Note: the PDK is modified. The flow below ran on IHP SG13G2 with a modified .lib file, in which the cells' delays, pin capacitances and power were randomly rescaled. The results are therefore not those of the original IHP SG13G2. The other PDK files (.lef, .gds, wire RC) are unchanged.

===== config.mk =====
export PLATFORM = ihp-sg13g2
export DESIGN_NAME = count_capture_fifo
export DESIGN_NICKNAME = d
export VERILOG_FILES = /design/src/rtl/count_capture_fifo.sv
export SDC_FILE = /design/constraint.sdc
export NUM_CORES = 1
export LEC_CHECK = 0
export ABC_AREA = 1
export BUFFER_PORTS_ARGS = -buffer_cell sg13g2_buf_2
export CAP_MARGIN = 20
export CORE_MARGIN = 20
export CORE_UTILIZATION = 62
export CTS_BUF_LIST = sg13g2_buf_4 sg13g2_buf_8 sg13g2_buf_16
export DETAILED_ROUTE_END_ITERATION = 7
export LIB_FILES = /design/modified/sg13g2_stdcell_typ_1p20V_25C.lib
export PLACE_DENSITY = 0.95
export SLEW_MARGIN = 40
export SYNTH_ARGS = -nofsm -noshare
export SYNTH_HDL_FRONTEND = slang
export SYNTH_SLANG_ARGS = --single-unit
export TNS_END_PERCENT = 1

===== constraint.sdc =====
create_clock -name clk -period 1.7 [get_ports clk]
set_input_delay 0 -clock clk [delete_from_list [all_inputs] [get_ports clk]]
set_output_delay 0 -clock clk [all_outputs]
set_load 0.05 [all_outputs]

===== src/rtl/count_capture_fifo.sv =====
// Extends an 8-bit event count with a wrap counter and queues capture-strobe snapshots in a FWFT FIFO.
// Optional macro COUNT_CAPTURE_DROP_COUNT_EN adds a saturating drop_count output.
module count_capture_fifo #(
    parameter int DEPTH  = 4,
    parameter int WRAP_W = 8
) (
    input  logic                     clk,
    input  logic                     reset,
    input  logic [7:0]               value_in,
    input  logic                     overflow_in,
    input  logic                     capture,
    output logic                     out_valid,
    input  logic                     out_ready,
    output logic [WRAP_W+7:0]        out_data,
    output logic [$clog2(DEPTH):0]   level,
    output logic                     dropped,
    input  logic                     drop_clr
`ifdef COUNT_CAPTURE_DROP_COUNT_EN
    ,
    output logic [7:0]               drop_count
`endif
);

    localparam int AW = $clog2(DEPTH);
    localparam int LW = AW + 1;
    localparam int DW = WRAP_W + 8;

    logic              ovf_q;
    logic [WRAP_W-1:0] wrap_q, wrap_d;
    logic [AW-1:0]     wptr_q, rptr_q;
    logic [LW-1:0]     cnt_q, cnt_d;
    logic              dropped_q;
    logic [DW-1:0]     mem_q [DEPTH];

    logic rise, full, empty, pop, push, drop;

    // A rise in the same cycle as a capture must already show the new wrap value.
    assign rise   = overflow_in & ~ovf_q;
    assign wrap_d = wrap_q + WRAP_W'(rise);

    assign full  = (cnt_q == LW'(DEPTH));
    assign empty = (cnt_q == '0);
    assign pop   = ~empty & out_ready;
    assign push  = capture & (~full | pop);
    assign drop  = capture & full & ~pop;

    always_comb begin
        cnt_d = cnt_q;
        if (push && !pop) begin
            cnt_d = cnt_q + LW'(1);
        end else if (pop && !push) begin
            cnt_d = cnt_q - LW'(1);
        end
    end

    always_ff @(posedge clk) begin
        if (reset) begin
            ovf_q     <= 1'b0;
            wrap_q    <= '0;
            wptr_q    <= '0;
            rptr_q    <= '0;
            cnt_q     <= '0;
            dropped_q <= 1'b0;
        end else begin
            ovf_q  <= overflow_in;
            wrap_q <= wrap_d;
            cnt_q  <= cnt_d;
            if (push) wptr_q <= wptr_q + AW'(1);
            if (pop)  rptr_q <= rptr_q + AW'(1);
            // A drop coinciding with a clear keeps the flag set so the loss is not hidden.
            if (drop) begin
                dropped_q <= 1'b1;
            end else if (drop_clr) begin
                dropped_q <= 1'b0;
            end
        end
    end

    // Storage is data-only; validity is tracked by the occupancy counter.
    always_ff @(posedge clk) begin
        if (push) mem_q[wptr_q] <= {wrap_d, value_in};
    end

`ifdef COUNT_CAPTURE_DROP_COUNT_EN
    logic [7:0] drop_count_q;

    always_ff @(posedge clk) begin
        if (reset) begin
            drop_count_q <= '0;
        end else if (drop_clr) begin
            drop_count_q <= drop ? 8'd1 : 8'd0;
        end else if (drop && drop_count_q != 8'hFF) begin
            drop_count_q <= drop_count_q + 8'd1;
        end
    end

    assign drop_count = drop_count_q;
`endif

    assign out_valid = ~empty;
    assign out_data  = mem_q[rptr_q];
    assign level     = cnt_q;
    assign dropped   = dropped_q;

endmodule


===== ihp-sg13g2_excerpts/config.mk =====
# Some lines of ihp-sg13g2/config.mk
# The design's config.mk overrides what is set with ?=.
export DONT_USE_CELLS += \
sg13g2_lgcp_1 \
sg13g2_sighold \
sg13g2_slgcp_1 \
sg13g2_dfrbp_2
export CORE_MARGIN ?= 17.5
export PLACE_DENSITY ?= 0.65
export MIN_ROUTING_LAYER    ?= Metal2
export MAX_ROUTING_LAYER    ?= Metal5

===== ihp-sg13g2_excerpts/tech.lef =====
# Some lines of ihp-sg13g2/lef/sg13g2_tech.lef
LAYER Metal1
  TYPE ROUTING ;
  DIRECTION HORIZONTAL ;
  PITCH 0.42 ;
  WIDTH 0.16 ;
END Metal1
LAYER Metal2
  TYPE ROUTING ;
  DIRECTION VERTICAL ;
  PITCH 0.48 ;
  WIDTH 0.20 ;
END Metal2
LAYER Metal3
  TYPE ROUTING ;
  DIRECTION HORIZONTAL ;
  PITCH 0.42 ;
  WIDTH 0.20 ;
END Metal3
LAYER Metal4
  TYPE ROUTING ;
  DIRECTION VERTICAL ;
  PITCH 0.48 ;
  WIDTH 0.20 ;
END Metal4
LAYER Metal5
  TYPE ROUTING ;
  DIRECTION HORIZONTAL ;
  PITCH 0.42 ;
  WIDTH 0.20 ;
END Metal5
# Some lines of ihp-sg13g2/lef/sg13g2_stdcell.lef
SITE CoreSite
  CLASS CORE ;
  SIZE 0.48 BY 3.78 ;
END CoreSite

===== ihp-sg13g2_excerpts/setRC.tcl =====
# Some lines of ihp-sg13g2/setRC.tcl
# kohm/um and pF/um, for estimates until the routed wires are extracted.
set_layer_rc -layer Metal2 -resistance 2.53519E-03 -capacitance 1.69121E-04
set_layer_rc -layer Metal3 -resistance 1.54329E-03 -capacitance 1.82832E-04
set_layer_rc -layer Metal4 -resistance 6.31424E-04 -capacitance 1.66454E-04
set_layer_rc -layer Metal5 -resistance 6.84051E-04 -capacitance 8.57431E-05
set_wire_rc -signal -resistance 2.07259E-03 -capacitance 1.73072E-04
set_wire_rc -clock -resistance 2.48603E-03 -capacitance 1.44812E-04

===== ihp-sg13g2_excerpts/modified/cells.lib =====
/* modified .lib: these are not the original PDK's values */
/* Excerpt of the modified library that the flow read. Cells: for some kinds of gate, the type with
   the most total area after synthesis of run 1. Some cells of the worst setup path after layout of
   run 1 are included. Some of that path's arcs have their delay table, with only the index points
   near the path's slews and loads. Of an arc's conditions, only those that set its delay on the
   path are kept. Further tables are examples, with their first few index points only. Everything
   else is left out. */
/* /design/modified/sg13g2_stdcell_typ_1p20V_25C.lib (modified) */
library (sg13g2_stdcell_typ_1p20V_25C) {
  delay_model : table_lookup;
  capacitive_load_unit (1,pf);
  leakage_power_unit : "1pW";
  time_unit : "1ns";
  voltage_unit : "1V";
  nom_voltage : 1.2;
  power_lut_template (POWER_7x7ds1) {
    variable_1 : input_transition_time;
    variable_2 : total_output_net_capacitance;
  }
  lu_table_template (TIMING_DELAY_7x7ds1) {
    variable_1 : input_net_transition;
    variable_2 : total_output_net_capacitance;
  }
  power_lut_template (passive_POWER_7x1ds1) {
    variable_1 : input_transition_time;
  }
  cell (sg13g2_a21oi_1) {
    area : 9.072;
    cell_leakage_power : 89.2921;
    pin (Y) {
      direction : "output";
      function : "!((A1*A2)+B1)";
      max_capacitance : 0.3;
      timing () {
        related_pin : "A1";
        timing_sense : negative_unate;
        timing_type : combinational;
        cell_fall (TIMING_DELAY_7x7ds1) {
          index_1 ("0.0186, 0.0966");
          index_2 ("0.001, 0.0234");
          values ( \
            "0.0367231, 0.124878", \
            "0.0638283, 0.163947" \
          );
        }
      }
    }
    pin (A1) {
      direction : "input";
      capacitance : 0.00277281;
    }
    pin (A2) {
      direction : "input";
      capacitance : 0.00280553;
    }
    pin (B1) {
      direction : "input";
      capacitance : 0.00264803;
    }
  }
  cell (sg13g2_a22oi_1) {
    area : 10.8486;
    pin (Y) {
      direction : "output";
      function : "!((A1*A2)+(B1*B2))";
      max_capacitance : 0.3;
      timing () {
        related_pin : "B2";
        timing_sense : negative_unate;
        timing_type : combinational;
        when : "(A1 * !A2)";
        cell_rise (TIMING_DELAY_7x7ds1) {
          index_1 ("0.0186, 0.0966");
          index_2 ("0.001, 0.0234");
          values ( \
            "0.0454554, 0.168602", \
            "0.071348, 0.201487" \
          );
        }
      }
    }
    pin (A1) {
      direction : "input";
      capacitance : 0.00285532;
    }
    pin (A2) {
      direction : "input";
      capacitance : 0.00284803;
    }
    pin (B1) {
      direction : "input";
      capacitance : 0.00279484;
    }
    pin (B2) {
      direction : "input";
      capacitance : 0.00277416;
    }
  }
  cell (sg13g2_buf_1) {
    area : 7.2576;
    cell_leakage_power : 99.2853;
    pin (X) {
      direction : "output";
      function : "A";
      max_capacitance : 0.3;
      timing () {
        related_pin : "A";
        timing_sense : positive_unate;
        timing_type : combinational;
        cell_rise (TIMING_DELAY_7x7ds1) {
          index_1 ("0.0186, 0.0966, 0.174");
          index_2 ("0.0234, 0.039, 0.0648");
          values ( \
            "0.0714953, 0.0985124, 0.143108", \
            "0.0925214, 0.119582, 0.164108", \
            "0.105883, 0.132893, 0.177493" \
          );
        }
      }
    }
    pin (A) {
      direction : "input";
      capacitance : 0.00303294;
    }
  }
  cell (sg13g2_dfrbpq_1) {
    area : 48.9888;
    cell_leakage_power : 377.782;
    pin (Q) {
      direction : "output";
      function : "IQ";
      max_capacitance : 0.3;
      timing () {
        related_pin : "CLK";
        timing_sense : non_unate;
        timing_type : rising_edge;
        cell_rise (TIMING_DELAY_7x7ds1) {
          index_1 ("0.0186, 0.0966, 0.174");
          index_2 ("0.001, 0.0234, 0.039");
          values ( \
            "0.12505, 0.177245, 0.211898", \
            "0.155106, 0.207762, 0.242507", \
            "0.175642, 0.2282, 0.262937" \
          );
        }
      }
    }
    pin (CLK) {
      direction : "input";
      capacitance : 0.00279738;
      internal_power () {
        rise_power (passive_POWER_7x1ds1) {
          index_1 ("0.0186, 0.0966");
          values ( \
            "0.0109363, 0.0105539" \
          );
        }
      }
    }
    pin (D) {
      direction : "input";
      capacitance : 0.00143382;
    }
    pin (RESET_B) {
      direction : "input";
      capacitance : 0.00513753;
    }
    ff (IQ,IQN) {
      clear : "RESET_B'";
      clocked_on : "CLK";
      next_state : "D";
    }
  }
  cell (sg13g2_inv_1) {
    area : 5.4432;
    cell_leakage_power : 74.3438;
    pin (Y) {
      direction : "output";
      function : "!(A)";
      max_capacitance : 0.3;
      timing () {
        related_pin : "A";
        timing_sense : negative_unate;
        timing_type : combinational;
        cell_rise (TIMING_DELAY_7x7ds1) {
          index_1 ("0.0186, 0.0966, 0.174");
          index_2 ("0.001, 0.0234");
          values ( \
            "0.0143953, 0.0594278", \
            "0.0278834, 0.0891653", \
            "0.0346215, 0.112721" \
          );
        }
      }
    }
    pin (A) {
      direction : "input";
      capacitance : 0.00286745;
    }
  }
  cell (sg13g2_nand2_1) {
    area : 7.2576;
    cell_leakage_power : 72.3086;
    pin (Y) {
      direction : "output";
      function : "!(A*B)";
      max_capacitance : 0.3;
      timing () {
        related_pin : "A";
        timing_sense : negative_unate;
        timing_type : combinational;
        cell_rise (TIMING_DELAY_7x7ds1) {
          index_1 ("0.0186, 0.0966, 0.174");
          index_2 ("0.001, 0.0234");
          values ( \
            "0.0170385, 0.0651452", \
            "0.0327792, 0.0971347", \
            "0.0406345, 0.122481" \
          );
        }
      }
      internal_power () {
        related_pin : "B";
        rise_power (POWER_7x7ds1) {
          index_1 ("0.0186, 0.0966, 0.174");
          index_2 ("0.001, 0.0234, 0.039");
          values ( \
            "0.00193733, 0.00208386, 0.00205935", \
            "0.00178582, 0.00194866, 0.00195382", \
            "0.00190137, 0.00188742, 0.00192427" \
          );
        }
      }
    }
    pin (A) {
      direction : "input";
      capacitance : 0.00274163;
    }
    pin (B) {
      direction : "input";
      capacitance : 0.00282921;
    }
  }
  cell (sg13g2_nor2_1) {
    area : 7.2576;
    cell_leakage_power : 52.2418;
    pin (Y) {
      direction : "output";
      function : "!(A+B)";
      max_capacitance : 0.3;
      timing () {
        related_pin : "A";
        timing_sense : negative_unate;
        timing_type : combinational;
        cell_rise (TIMING_DELAY_7x7ds1) {
          index_1 ("0.0186, 0.0966, 0.174");
          index_2 ("0.001, 0.0234");
          values ( \
            "0.0272661, 0.112396", \
            "0.0426469, 0.132626", \
            "0.0510042, 0.150277" \
          );
        }
      }
    }
    pin (A) {
      direction : "input";
      capacitance : 0.00319271;
    }
    pin (B) {
      direction : "input";
      capacitance : 0.00306501;
    }
  }
  cell (sg13g2_o21ai_1) {
    area : 9.072;
    cell_leakage_power : 121.574;
    pin (Y) {
      direction : "output";
      function : "!((A1+A2)*B1)";
      max_capacitance : 0.3;
      timing () {
        related_pin : "A1";
        timing_sense : negative_unate;
        timing_type : combinational;
        cell_rise (TIMING_DELAY_7x7ds1) {
          index_1 ("0.0186, 0.0966, 0.174");
          index_2 ("0.001, 0.0234, 0.039");
          values ( \
            "0.0441154, 0.147594, 0.218449", \
            "0.0629299, 0.168981, 0.240024", \
            "0.0751634, 0.187285, 0.258587" \
          );
        }
      }
      internal_power () {
        related_pin : "B1";
        rise_power (POWER_7x7ds1) {
          index_1 ("0.0186, 0.0966");
          index_2 ("0.001, 0.0234, 0.039");
          values ( \
            "0.00153626, 0.00200214, 0.00199522", \
            "0.00139714, 0.00178803, 0.00182338" \
          );
        }
      }
    }
    pin (A1) {
      direction : "input";
      capacitance : 0.00357384;
    }
    pin (A2) {
      direction : "input";
      capacitance : 0.00354104;
    }
    pin (B1) {
      direction : "input";
      capacitance : 0.00340221;
    }
  }
  cell (sg13g2_tiehi) {
    area : 7.2576;
    cell_leakage_power : 37.1623;
    pin (L_HI) {
      direction : "output";
      function : "1";
    }
  }
  cell (sg13g2_xnor2_1) {
    area : 14.5152;
    cell_leakage_power : 130.494;
    pin (Y) {
      direction : "output";
      function : "!(A^B)";
      max_capacitance : 0.3;
      timing () {
        related_pin : "A";
        timing_sense : non_unate;
        timing_type : combinational;
        cell_rise (TIMING_DELAY_7x7ds1) {
          index_1 ("0.0186, 0.0966, 0.174");
          index_2 ("0.001, 0.0234");
          values ( \
            "0.0495005, 0.169638", \
            "0.0745634, 0.198911", \
            "0.090133, 0.224194" \
          );
        }
      }
    }
    pin (A) {
      direction : "input";
      capacitance : 0.0062964;
    }
    pin (B) {
      direction : "input";
      capacitance : 0.00569891;
    }
  }
}

Results with the modified .lib:
## Word level (Yosys, flattened, before mapping)

Memory sizes are Yosys's and may differ from the RTL's. A register that Yosys moved wholly into a read port is not among the register bits.
Index checks and enable logic that the tools add are counted.

- Bits in registers: 17
- RAM bits: 64
- Bits of input ports: 14
- Output and inout port bits: 21
- Logic and storage cells: 38
- Memories kept: 1

Memory list:

| memory | depth | bits a word | rd ports | clocked after memory_dff | write ports | RTL line | source |
|---|---|---|---|---|---|---|---|
| mem_q | 4 | 16 | 1 | 1 | 1 | 33 | `logic [DW-1:0] mem_q [DEPTH];` |

- Add/sub/neg operators: 5
- Equal/unequal tests: 1
- Mux-type cells: 8
- Bitwise gates (word level): 10
- Reductions and logical operators: 7

Operators by type and width:

| cell | count |
|---|---|
| $add A8 B1 Y8 | 1 |
| $mux W3 | 2 |
| $and A1 B1 Y1 | 5 |
| $add A2 B1 Y2 const B | 2 |
| $mux W1 | 4 |
| $mux W2 | 2 |
| $not A1 Y1 | 4 |
| $reduce_bool A2 Y1 | 2 |
| $add A3 B1 Y3 const B | 1 |
| $eq A3 B3 Y1 const B | 1 |
| $logic_not A3 Y1 | 1 |
| $sub A3 B1 Y3 const B | 1 |
| $logic_and A1 B1 Y1 | 2 |
| $logic_not A1 Y1 | 2 |
| $or A1 B1 Y1 | 1 |

## Logic depth before layout (Yosys ltp)

Gate-level depths: netlist of run 1.

- Depth after elaboration: 9
- Mapped depth: 12
- Depth with buffers taken out: 12

## Least setup slack after synthesis of run 1

OpenSTA, ideal clock, no wires.

- Kind: flip-flop to flip-flop
- Start: register cnt_q[2], in the netlist level[2]
- End: register cnt_q[0], in the netlist level[0]
- Setup time: 0.094 ns
- Arrival: 0.771 ns
- Required time: 1.606 ns
- Setup slack: 0.835 ns
- Cell stages (with the launch flop): 9
- Buffers on the path: 0
- Clock period less this slack: 0.865 ns
- Path through: dfrbpq_1 inv_1 nor2_1 nand2_1 nand2_1 nor2_1 a21oi_1 xnor2_1 nor2_1

- Cells in the longest elaborated chain, start to end: 8
- Elaborated cells between the ends (all ways): 13
- Those cells by class: eq/ne (1); mux (1); bitwise (5); reduce/logical (6)

Ends and longest elaborated chain:

| what | RTL line | source |
|---|---|---|
| from (decl) | 31 | `logic [LW-1:0] cnt_q, cnt_d;` |
| from (signal assigned) | 67 | `cnt_q <= cnt_d;` |
| $logic_not A3 Y1 | 42 | `assign empty = (cnt_q == '0);` |
| $not A1 Y1 | 43 | `assign pop = ~empty & out_ready;` |
| $and A1 B1 Y1 | 43 |  |
| $or A1 B1 Y1 | 44 | `assign push = capture & (~full \| pop);` |
| $and A1 B1 Y1 | 44 |  |
| $logic_not A1 Y1 | 51 | `end else if (pop && !push) begin` |
| $logic_and A1 B1 Y1 | 51 |  |
| $reduce_bool A2 Y1 (no line) | -- |  |

Parallel ways exist; a longest one is shown, timed or not.
A chain may end at the register's enable or synchronous reset.

## The excerpt's cells in the synthesized netlist of run 1

Instances and area:

| cell | count | total area (um2) |
|---|---|---|
| dfrbpq_1 | 83 | 4,066.1 |
| nand2_1 | 96 | 696.7 |
| o21ai_1 | 62 | 562.5 |
| a21oi_1 | 37 | 335.7 |
| nor2_1 | 29 | 210.5 |
| inv_1 | 34 | 185.1 |
| a22oi_1 | 17 | 184.4 |
| buf_1 | 21 | 152.4 |
| xnor2_1 | 2 | 29.0 |
| tiehi | 1 | 7.3 |
| types not in the excerpt (9) | 45 | 433.6 |
| total | 427 | 6,863.2 |

## Cell delays on the worst setup path of the routed design of run 1

Loads are pin plus wire capacitance. Wire resistance can move a delay away from a plain table lookup.

- Kind: flip-flop to output port
- Clock arrival at the launching flip-flop: 0.3150 ns

Arc by arc:

| cell | timing arc | edge in and out | wire delay to the input (ns) | input slew (ns) | output load (pF) | cell delay (ns) |
|---|---|---|---|---|---|---|
| dfrbpq_1 | CLK->Q | rise->rise | 0.0000 | 0.0203 | 0.0085 | 0.1431 |
| buf_1 | A->X | rise->rise | 0.0001 | 0.0355 | 0.0409 | 0.1058 |
| buf_1 | A->X | rise->rise | 0.0008 | 0.1064 | 0.0376 | 0.1184 |
| buf_1 | A->X | rise->rise | 0.0006 | 0.0983 | 0.0250 | 0.0955 |
| buf_1 | A->X | rise->rise | 0.0002 | 0.0672 | 0.0316 | 0.0986 |
| a21oi_1 | A1->Y | rise->fall | 0.0004 | 0.0835 | 0.0083 | 0.0912 |
| a22oi_1 | B2->Y | fall->rise | 0.0001 | 0.0689 | 0.0069 | 0.0956 |
| buf_2 | A->X | rise->rise | 0.0001 | 0.0890 | 0.0551 | 0.1060 |

- Arrival: 1.1732 ns
- Required time: 1.7000 ns
- Setup slack: 0.5268 ns

Results with the modified .lib:
==> summary.txt, run 1 <==
Status: complete, but fails checks
Violated checks: max-fanout violations
Area growth syn-to-layout: 29.4%
Simple-Gate Fraction of Synth Area: 0.192
H-tree depth: 4
Antenna violations before repair: 0
Core area: 10,700 um^2
Flop pwr share: 0.501
Port Buf Inserts: 34
Max-fanout violation count: 1
Vias in the first global route: 3,401
Critical Path Max Stage Delay: 0.14 ns
Placed Area: 7840 um^2
Reg2reg end: mem_q[1][8]
I/O pin count: 35
Largest fanout on the critical path: 8
Critical Path AT: 1.17 ns
TritonCTS clock tree: built
CTS Root Cell: buf_4
Leakage: 140 nW
Metal4 routed WL: 1100 um
Resize count post-CTS: 0
Tcrit/Tclk final: 0.690
DRT Pass-1 Iters: 5
Initial core utilization: 0.643
Switching portion of total power: 0.262
Compound-gate portion of the synthesized area: 0.158
Die Y: 145 um
Clock power frac: 0.304
Crit path cell chain: buf_1 > buf_1 > buf_1 > buf_1 > a21oi_1 > a22oi_1 > buf_2
Chip Width: 145 um
Post-synthesis sequential area ratio: 0.592
First-pass GRT wire length: 22,300 um
Unrepaired setup endpoints after global routing: no
Post-Syn Area: 6860 um^2
Metal3 routed wirelength: 5120 um
Highest Clock Rate: 0.852 GHz
Total Routing Usage GR: 0.0924
R2R depth: 13
Post-route ant nets: 0
CP Class: flop to primary output
Hold Path End: ovf_q
Synthesized instance count: 427
Initial DRC count: 353
Internal power: 5.11 mW
Post-CTS setup buffer count: 0
Reg2Reg Setup Slack: 0.55 ns
Setup violations, final: 0
PwrDens: 780 nW/um^2
Post-DP HPWL: 9300 um
Clock Latency Late Sink: 0.32 ns
Synth cell types: 19
Final nets: 600
Reg clk slew, reported paths: 0.02 ns
Die ar.: 21,100 um^2
CTS sink cnt: 83
Maximum clock path buffer count: 2
Slew HR: 0.895
R2r startpoint: level[2]
Maximum vdd drop: 16,800 uV
Tap Cells: 0
FP Rows: 27
Dpl ws: 0.608 ns
Yosys reg bits: 83
Antenna cells: 0
WL final: 13,800 um
Global route overflow: 0
Placer Congestion: 0.510
Data required, critical path: 1.70 ns
Largest net degree at the start of global routing: 17
Synth top area share: 0.592
Largest family of logic cells by synthesized area: simple AND/OR/NAND/NOR gates
Total number of vias: 3,530
CTS Buf Count: 17
Hold depth: 3
Worst Max-Slew Pin Slew: 0.263 ns
Slowest-stage cell, CP: dfrbpq_1
Minimum clock period: 1.17 ns
Finished Cell Area: 8880 um^2
Crit end category: primary output
Metal2 wire length: 7610 um
Setup ws final: 0.527 ns
Final setup TNS: 0 ns
Multiplexer share of the synthesized area: 0
Setup crit start kind: flop
Comb power frac: 0.195
Top post-synthesis cells by area: dfrbpq_1, nand2_1, o21ai_1, a21oi_1, nor2_1
Mean cell area of the mapped netlist: 16.1 um^2
Worst hold start: overflow_in
Type of the worst min-delay path: primary input to flop
Ys Warns: 1
Wire length per cell: 23.2 um
P_sw: 1.81 mW
DRC viols: 0
Area leader, netlist: dfrbpq_1
Slew Limit Fails: 0
Most used cell along the critical path: buf_1
Via density: 5.91
Final hold vios: 0
Clock Skew: 0.00425 ns
Maxcap violations: 0
Fraction of final layout cells sized beyond drive strength 1: 0.0921
Post-synthesis xor/xnor area fraction: 0.00634
[power by group through the flow]
stage | Clock [mW] | Sequential, mW | Combinational, mW
5_1_grt | 2.20 | 3.50 | 1.47
6_report | 2.11 | 3.47 | 1.35
3_5_place_dp | 0 | 3.46 | 1.28
4_1_cts | 2.13 | 3.46 | 1.34
3_3_place_gp | 0 | 3.44 | 1.22
2_1_floorplan | 0 | 3.45 | 0.898
[layer usage]
metal	up-vias	part of all wire	track usage
Metal4	4	0.080	0.00940
Metal1	1725	-	-
Metal5	-	0.00058	0
Metal2	1629	0.55	0.263
Metal3	172	0.37	0.117
[through the flow]
step,hold slack [ns],utilization,power (mW),instances
3_5_place_dp,0.0954,0.734,4.74,553
6_report,0.0325,0.831,6.92,597
3_3_place_gp,0.0951,0.734,4.66,553
2_1_floorplan,0.0407,-,4.35,509
5_1_grt,0.0119,0.831,7.17,597
4_1_cts,0.0185,0.831,6.93,597
[cell families after synthesis]
family / Yosys count
compound gates: 116
other cells: 1
xor+xnor: 3
flops: 83
simple gates: 168
buf+inv: 56
[flip-flops by register name, summed over array words and instances, names as in the netlist, named ones only]
| register | flops |
|---|---|
| rptr_q | 2 |
| wptr_q | 2 |
| ovf_q | 1 |
| mem_q | 64 |
| level | 3 |
| dropped | 1 |
| wrap_q | 8 |
[cells in the mapped netlist]
cell type / instances
a21oi_1: 37
a22oi_1: 17
buf_1: 21
dfrbpq_1: 83
inv_1: 34
inv_4: 1
nand2_1: 96
nand2b_1: 7
nand3_1: 2
nand4_1: 1
nor2_1: 29
nor2_2: 1
nor2b_1: 14
nor3_1: 16
nor3_2: 2
o21ai_1: 62
tiehi: 1
xnor2_1: 2
xor2_1: 1
[layout by cell type (no fill, tap or decap)]
master and count:
nand2_1 96, dfrbpq_1 83, tiehi 83, o21ai_1 62
inv_1 47, a21oi_1 37, buf_2 34, buf_1 31
nor2_1 29, a22oi_1 17, nor3_1 16, buf_16 16
nor2b_1 14, dlygate4sd3_1 14, nand2b_1 7, nand3_1 2
nor3_2 2, xnor2_1 2, inv_4 1, nand4_1 1
nor2_2 1, xor2_1 1, buf_4 1
[cell type report]
| type | count | area, um^2 |
|---|---|---|
| Fill cell | 358 | 1800 |
| Multi-Input combinational cell | 287 | 2440 |
| Timing Repair Buffer | 79 | 762 |
| Clock inverter | 13 | 70.8 |
| Sequential cell | 83 | 4070 |
| Clock buffer | 17 | 740 |
| Tie cell | 83 | 602 |
| Inverter | 35 | 196 |
[what timing repair did]
item                                    in CTS  in global routing
hold buffers                                14                  0
endpoints found under the hold margin       53                  0
endpoints found under the setup margin       0                  0
[worst max-delay path by stage]
stage / from / endpoint
floorplan: level[2] / level[0]
global placement: level[2] / mem_q[1][8]
detailed placement: level[2] / mem_q[1][8]
CTS: flop / out_data[4]
global route: flop / out_data[4]
finish: flop / out_data[4]
[worst max-delay path, delay by kind of cell, from the launching register on]
| family | cells | cell delay (ns) |
|---|---|---|
| compound gates | 2 | 0.19 |
| buf+inv | 5 | 0.54 |
| flops | 1 | 0.14 |
Power figures use the tool's default switching activity.
==> run 2, diff against run 1 <==
ABC_AREA = 0   (was 1)
CORE_UTILIZATION = 58   (was 62)
PLACE_DENSITY = 0.92   (was 0.95)
clock period = 1.1 ns   (was 1.7 ns; I/O delays follow)
Results with the modified .lib:
==> summary.txt, run 2 <==
Status: complete, but fails checks (unchanged)
Violated checks: max-fanout violations (unchanged)
Setup ws final: 0.0417 ns (was 0.527 ns)
Maximum clock path buffer count: 2 (unchanged)
I/O pin count: 35 (unchanged)
Wire length per cell: 26.0 um (was 23.2 um)
Largest family of logic cells by synthesized area: multiplexers (was simple AND/OR/NAND/NOR gates)
Vias in the first global route: 2,849 (was 3,401)
Post-route ant nets: 0 (unchanged)
Maxcap violations: 0 (unchanged)
R2r startpoint: level[0] (was level[2])
Placed Area: 7860 um^2 (was 7840 um^2)
Reg2Reg Setup Slack: 0.16 ns (was 0.55 ns)
Finished Cell Area: 8970 um^2 (was 8880 um^2)
Top post-synthesis cells by area: dfrbpq_1, mux2_1, mux4_1, nor2_1, a21oi_1 (was dfrbpq_1, nand2_1, o21ai_1, a21oi_1, nor2_1)
R2R depth: 5 (was 13)
Antenna violations before repair: 0 (unchanged)
Crit end category: primary output (unchanged)
Synth top area share: 0.585 (was 0.592)
Port Buf Inserts: 34 (unchanged)
Tcrit/Tclk final: 0.962
Setup violations, final: 0 (unchanged)
Yosys reg bits: 83 (unchanged)
Initial core utilization: 0.603 (was 0.643)
FP Rows: 28 (was 27)
CTS Buf Count: 17 (unchanged)
CTS Root Cell: buf_4 (unchanged)
Ys Warns: 1 (unchanged)
Hold depth: 3 (unchanged)
Initial DRC count: 202 (was 353)
Highest Clock Rate: 0.945 GHz
Global route overflow: 0 (unchanged)
Worst hold start: overflow_in (unchanged)
Most frequent cells in the layout: dfrbpq_1, tiehi, nor2_1 (was nand2_1, dfrbpq_1, tiehi)
Post-DP HPWL: 8220 um (was 9300 um)
Antenna cells: 0 (unchanged)
Post-synthesis xor/xnor area fraction: 0.0397 (was 0.00634)
Simple-Gate Fraction of Synth Area: 0.0960 (was 0.192)
DRT Pass-1 Iters: 4 (was 5)
Worst Max-Slew Pin Slew: 0.261 ns (was 0.263 ns)
Area leader, netlist: dfrbpq_1 (unchanged)
PwrDens: 1100 nW/um^2 (was 780 nW/um^2)
DRC viols: 0 (unchanged)
Total number of vias: 2,659 (was 3,530)
H-tree depth: 4 (unchanged)
Area growth syn-to-layout: 28.9% (was 29.4%)
Top-count cell post-synth: dfrbpq_1 (was nand2_1)
Chip Width: 150 um (was 145 um)
Core area: 11,500 um^2 (was 10,700 um^2)
Post-Syn Area: 6950 um^2 (was 6860 um^2)
Synth cell types: 28 (was 19)
CP Class: flop to primary output (unchanged)
Tap Cells: 0 (unchanged)
Dominant synthesized flop cell: dfrbpq_1 (unchanged)
Placer Congestion: 0.469 (was 0.510)
Largest reg by FF count: mem_q (unchanged)
Via density: 5.71 (was 5.91)
Slew HR: 0.896 (was 0.895)
Synthesized instance count: 293 (was 427)
Dpl ws: 0.196 ns (was 0.608 ns)
Critical Path AT: 1.06 ns (was 1.17 ns)
Clock Skew: 0.00584 ns (was 0.00425 ns)
Fraction of final layout cells sized beyond drive strength 1: 0.137 (was 0.0921)
Largest fanout on the critical path: 5 (was 8)
Setup crit start kind: flop (unchanged)
Mean cell area of the mapped netlist: 23.7 um^2 (was 16.1 um^2)
Max reg flops: 64 (unchanged)
TritonCTS clock tree: built (unchanged)
Total Routing Usage GR: 0.0789 (was 0.0924)
Maximum vdd drop: 10,600 uV (was 16,800 uV)
WL final: 12,100 um (was 13,800 um)
Die ar.: 22,400 um^2 (was 21,100 um^2)
Unrepaired setup endpoints after global routing: no (unchanged)
Clock Latency Late Sink: 0.32 ns (about the same)
Post-synth top cells: dfrbpq_1, nor2_1, mux2_1, a21oi_1, mux4_1 (was nand2_1, dfrbpq_1, o21ai_1, a21oi_1, inv_1)
Die Y: 150 um (was 145 um)
CTS sink cnt: 83 (unchanged)
Final setup TNS: 0 ns (unchanged)
Post-synthesis sequential area ratio: 0.585 (was 0.592)
First-pass GRT wire length: 19,400 um (was 22,300 um)
Type of the worst min-delay path: primary input to flop (unchanged)
Slew Limit Fails: 0 (unchanged)
Largest net degree at the start of global routing: 17 (unchanged)
Final hold vios: 0 (unchanged)
Reg clk slew, reported paths: 0.02 ns (about the same)
Multiplexer share of the synthesized area: 0.192 (was 0)
Final nets: 469 (was 600)
Compound-gate portion of the synthesized area: 0.0498 (was 0.158)
Max-fanout violation count: 1 (unchanged)
Leakage: 178 nW (was 140 nW)
Data required, critical path: 1.10 ns (was 1.70 ns)
Minimum clock period: 1.06 ns
Layout Utilization: 0.778 (was 0.831)
## run 2: metal layers
layer,share of wire,vias up,track usage,wire (um)
Metal5,0,-,0,0
Metal4,0.037,0,0.00189,449
Metal3,0.37,72,0.105,4530
Metal2,0.59,1221,0.223,7160
Metal1,-,1366,-,-
## run 2: kinds of logic (layout without fill, tap and decap cells)
logic type / count (synthesis) / count (layout)
flip-flops: 83 / 83
AND/OR/NAND/NOR: 74 / 74
buffers and inverters: 23 / 114
multiplexers: 56 / 56
other: 1 / 83
AO/OA/AOI/OAI: 37 / 37
XOR/XNOR: 19 / 19
## run 2: path summary, 6_finish.rpt
path,end
setup / recovery,out_data[13]
hold / removal,ovf_q
setup reg to reg,mem_q[0][6]
hold reg to reg,mem_q[3][8]
## run 2: repair_timing
action,CTS,global route
endpoints found under the setup margin,0,0
endpoints found under the hold margin,52,0
hold buffers,18,0
setup buffers,0,0
gates resized for setup,0,0
## run 2: area by class of cell
| type | count | area (um^2) |
|---|---|---|
| fill | 390 | 2570 |
| inverter | 7 | 38.1 |
| sequential | 83 | 4070 |
| clock buffer | 17 | 740 |
| tie | 83 | 602 |
| timing repair buffer | 77 | 824 |
| multi-input combinational | 186 | 2630 |
| clock inverter | 13 | 70.8 |
## run 2: worst max-delay path: stages, from the launching register on
cell and delay, ns:
dfrbpq_1 0.29, buf_2 0.14, mux4_1 0.23, buf_2 0.09
## run 2: metrics by stage
| step | instances | hold WS [ns] | power, mW |
|---|---|---|---|
| final | 466 | 0.0262 | 9.84 |
| after global routing | 466 | 0.0148 | 10.1 |
| after CTS | 466 | 0.0165 | 9.86 |
| after detailed placement | 418 | 0.0985 | 6.55 |
| after global placement | 418 | 0.0978 | 6.47 |
| after floorplan | 375 | 0.0407 | 6.22 |
## run 2: where the power goes
part           switching [mW]  internal, mW  total (mW)
Clock                    1.11          2.14        3.25
Sequential              0.310          5.02        5.33
Combinational           0.596         0.670        1.27
Total                    2.02          7.83        9.84
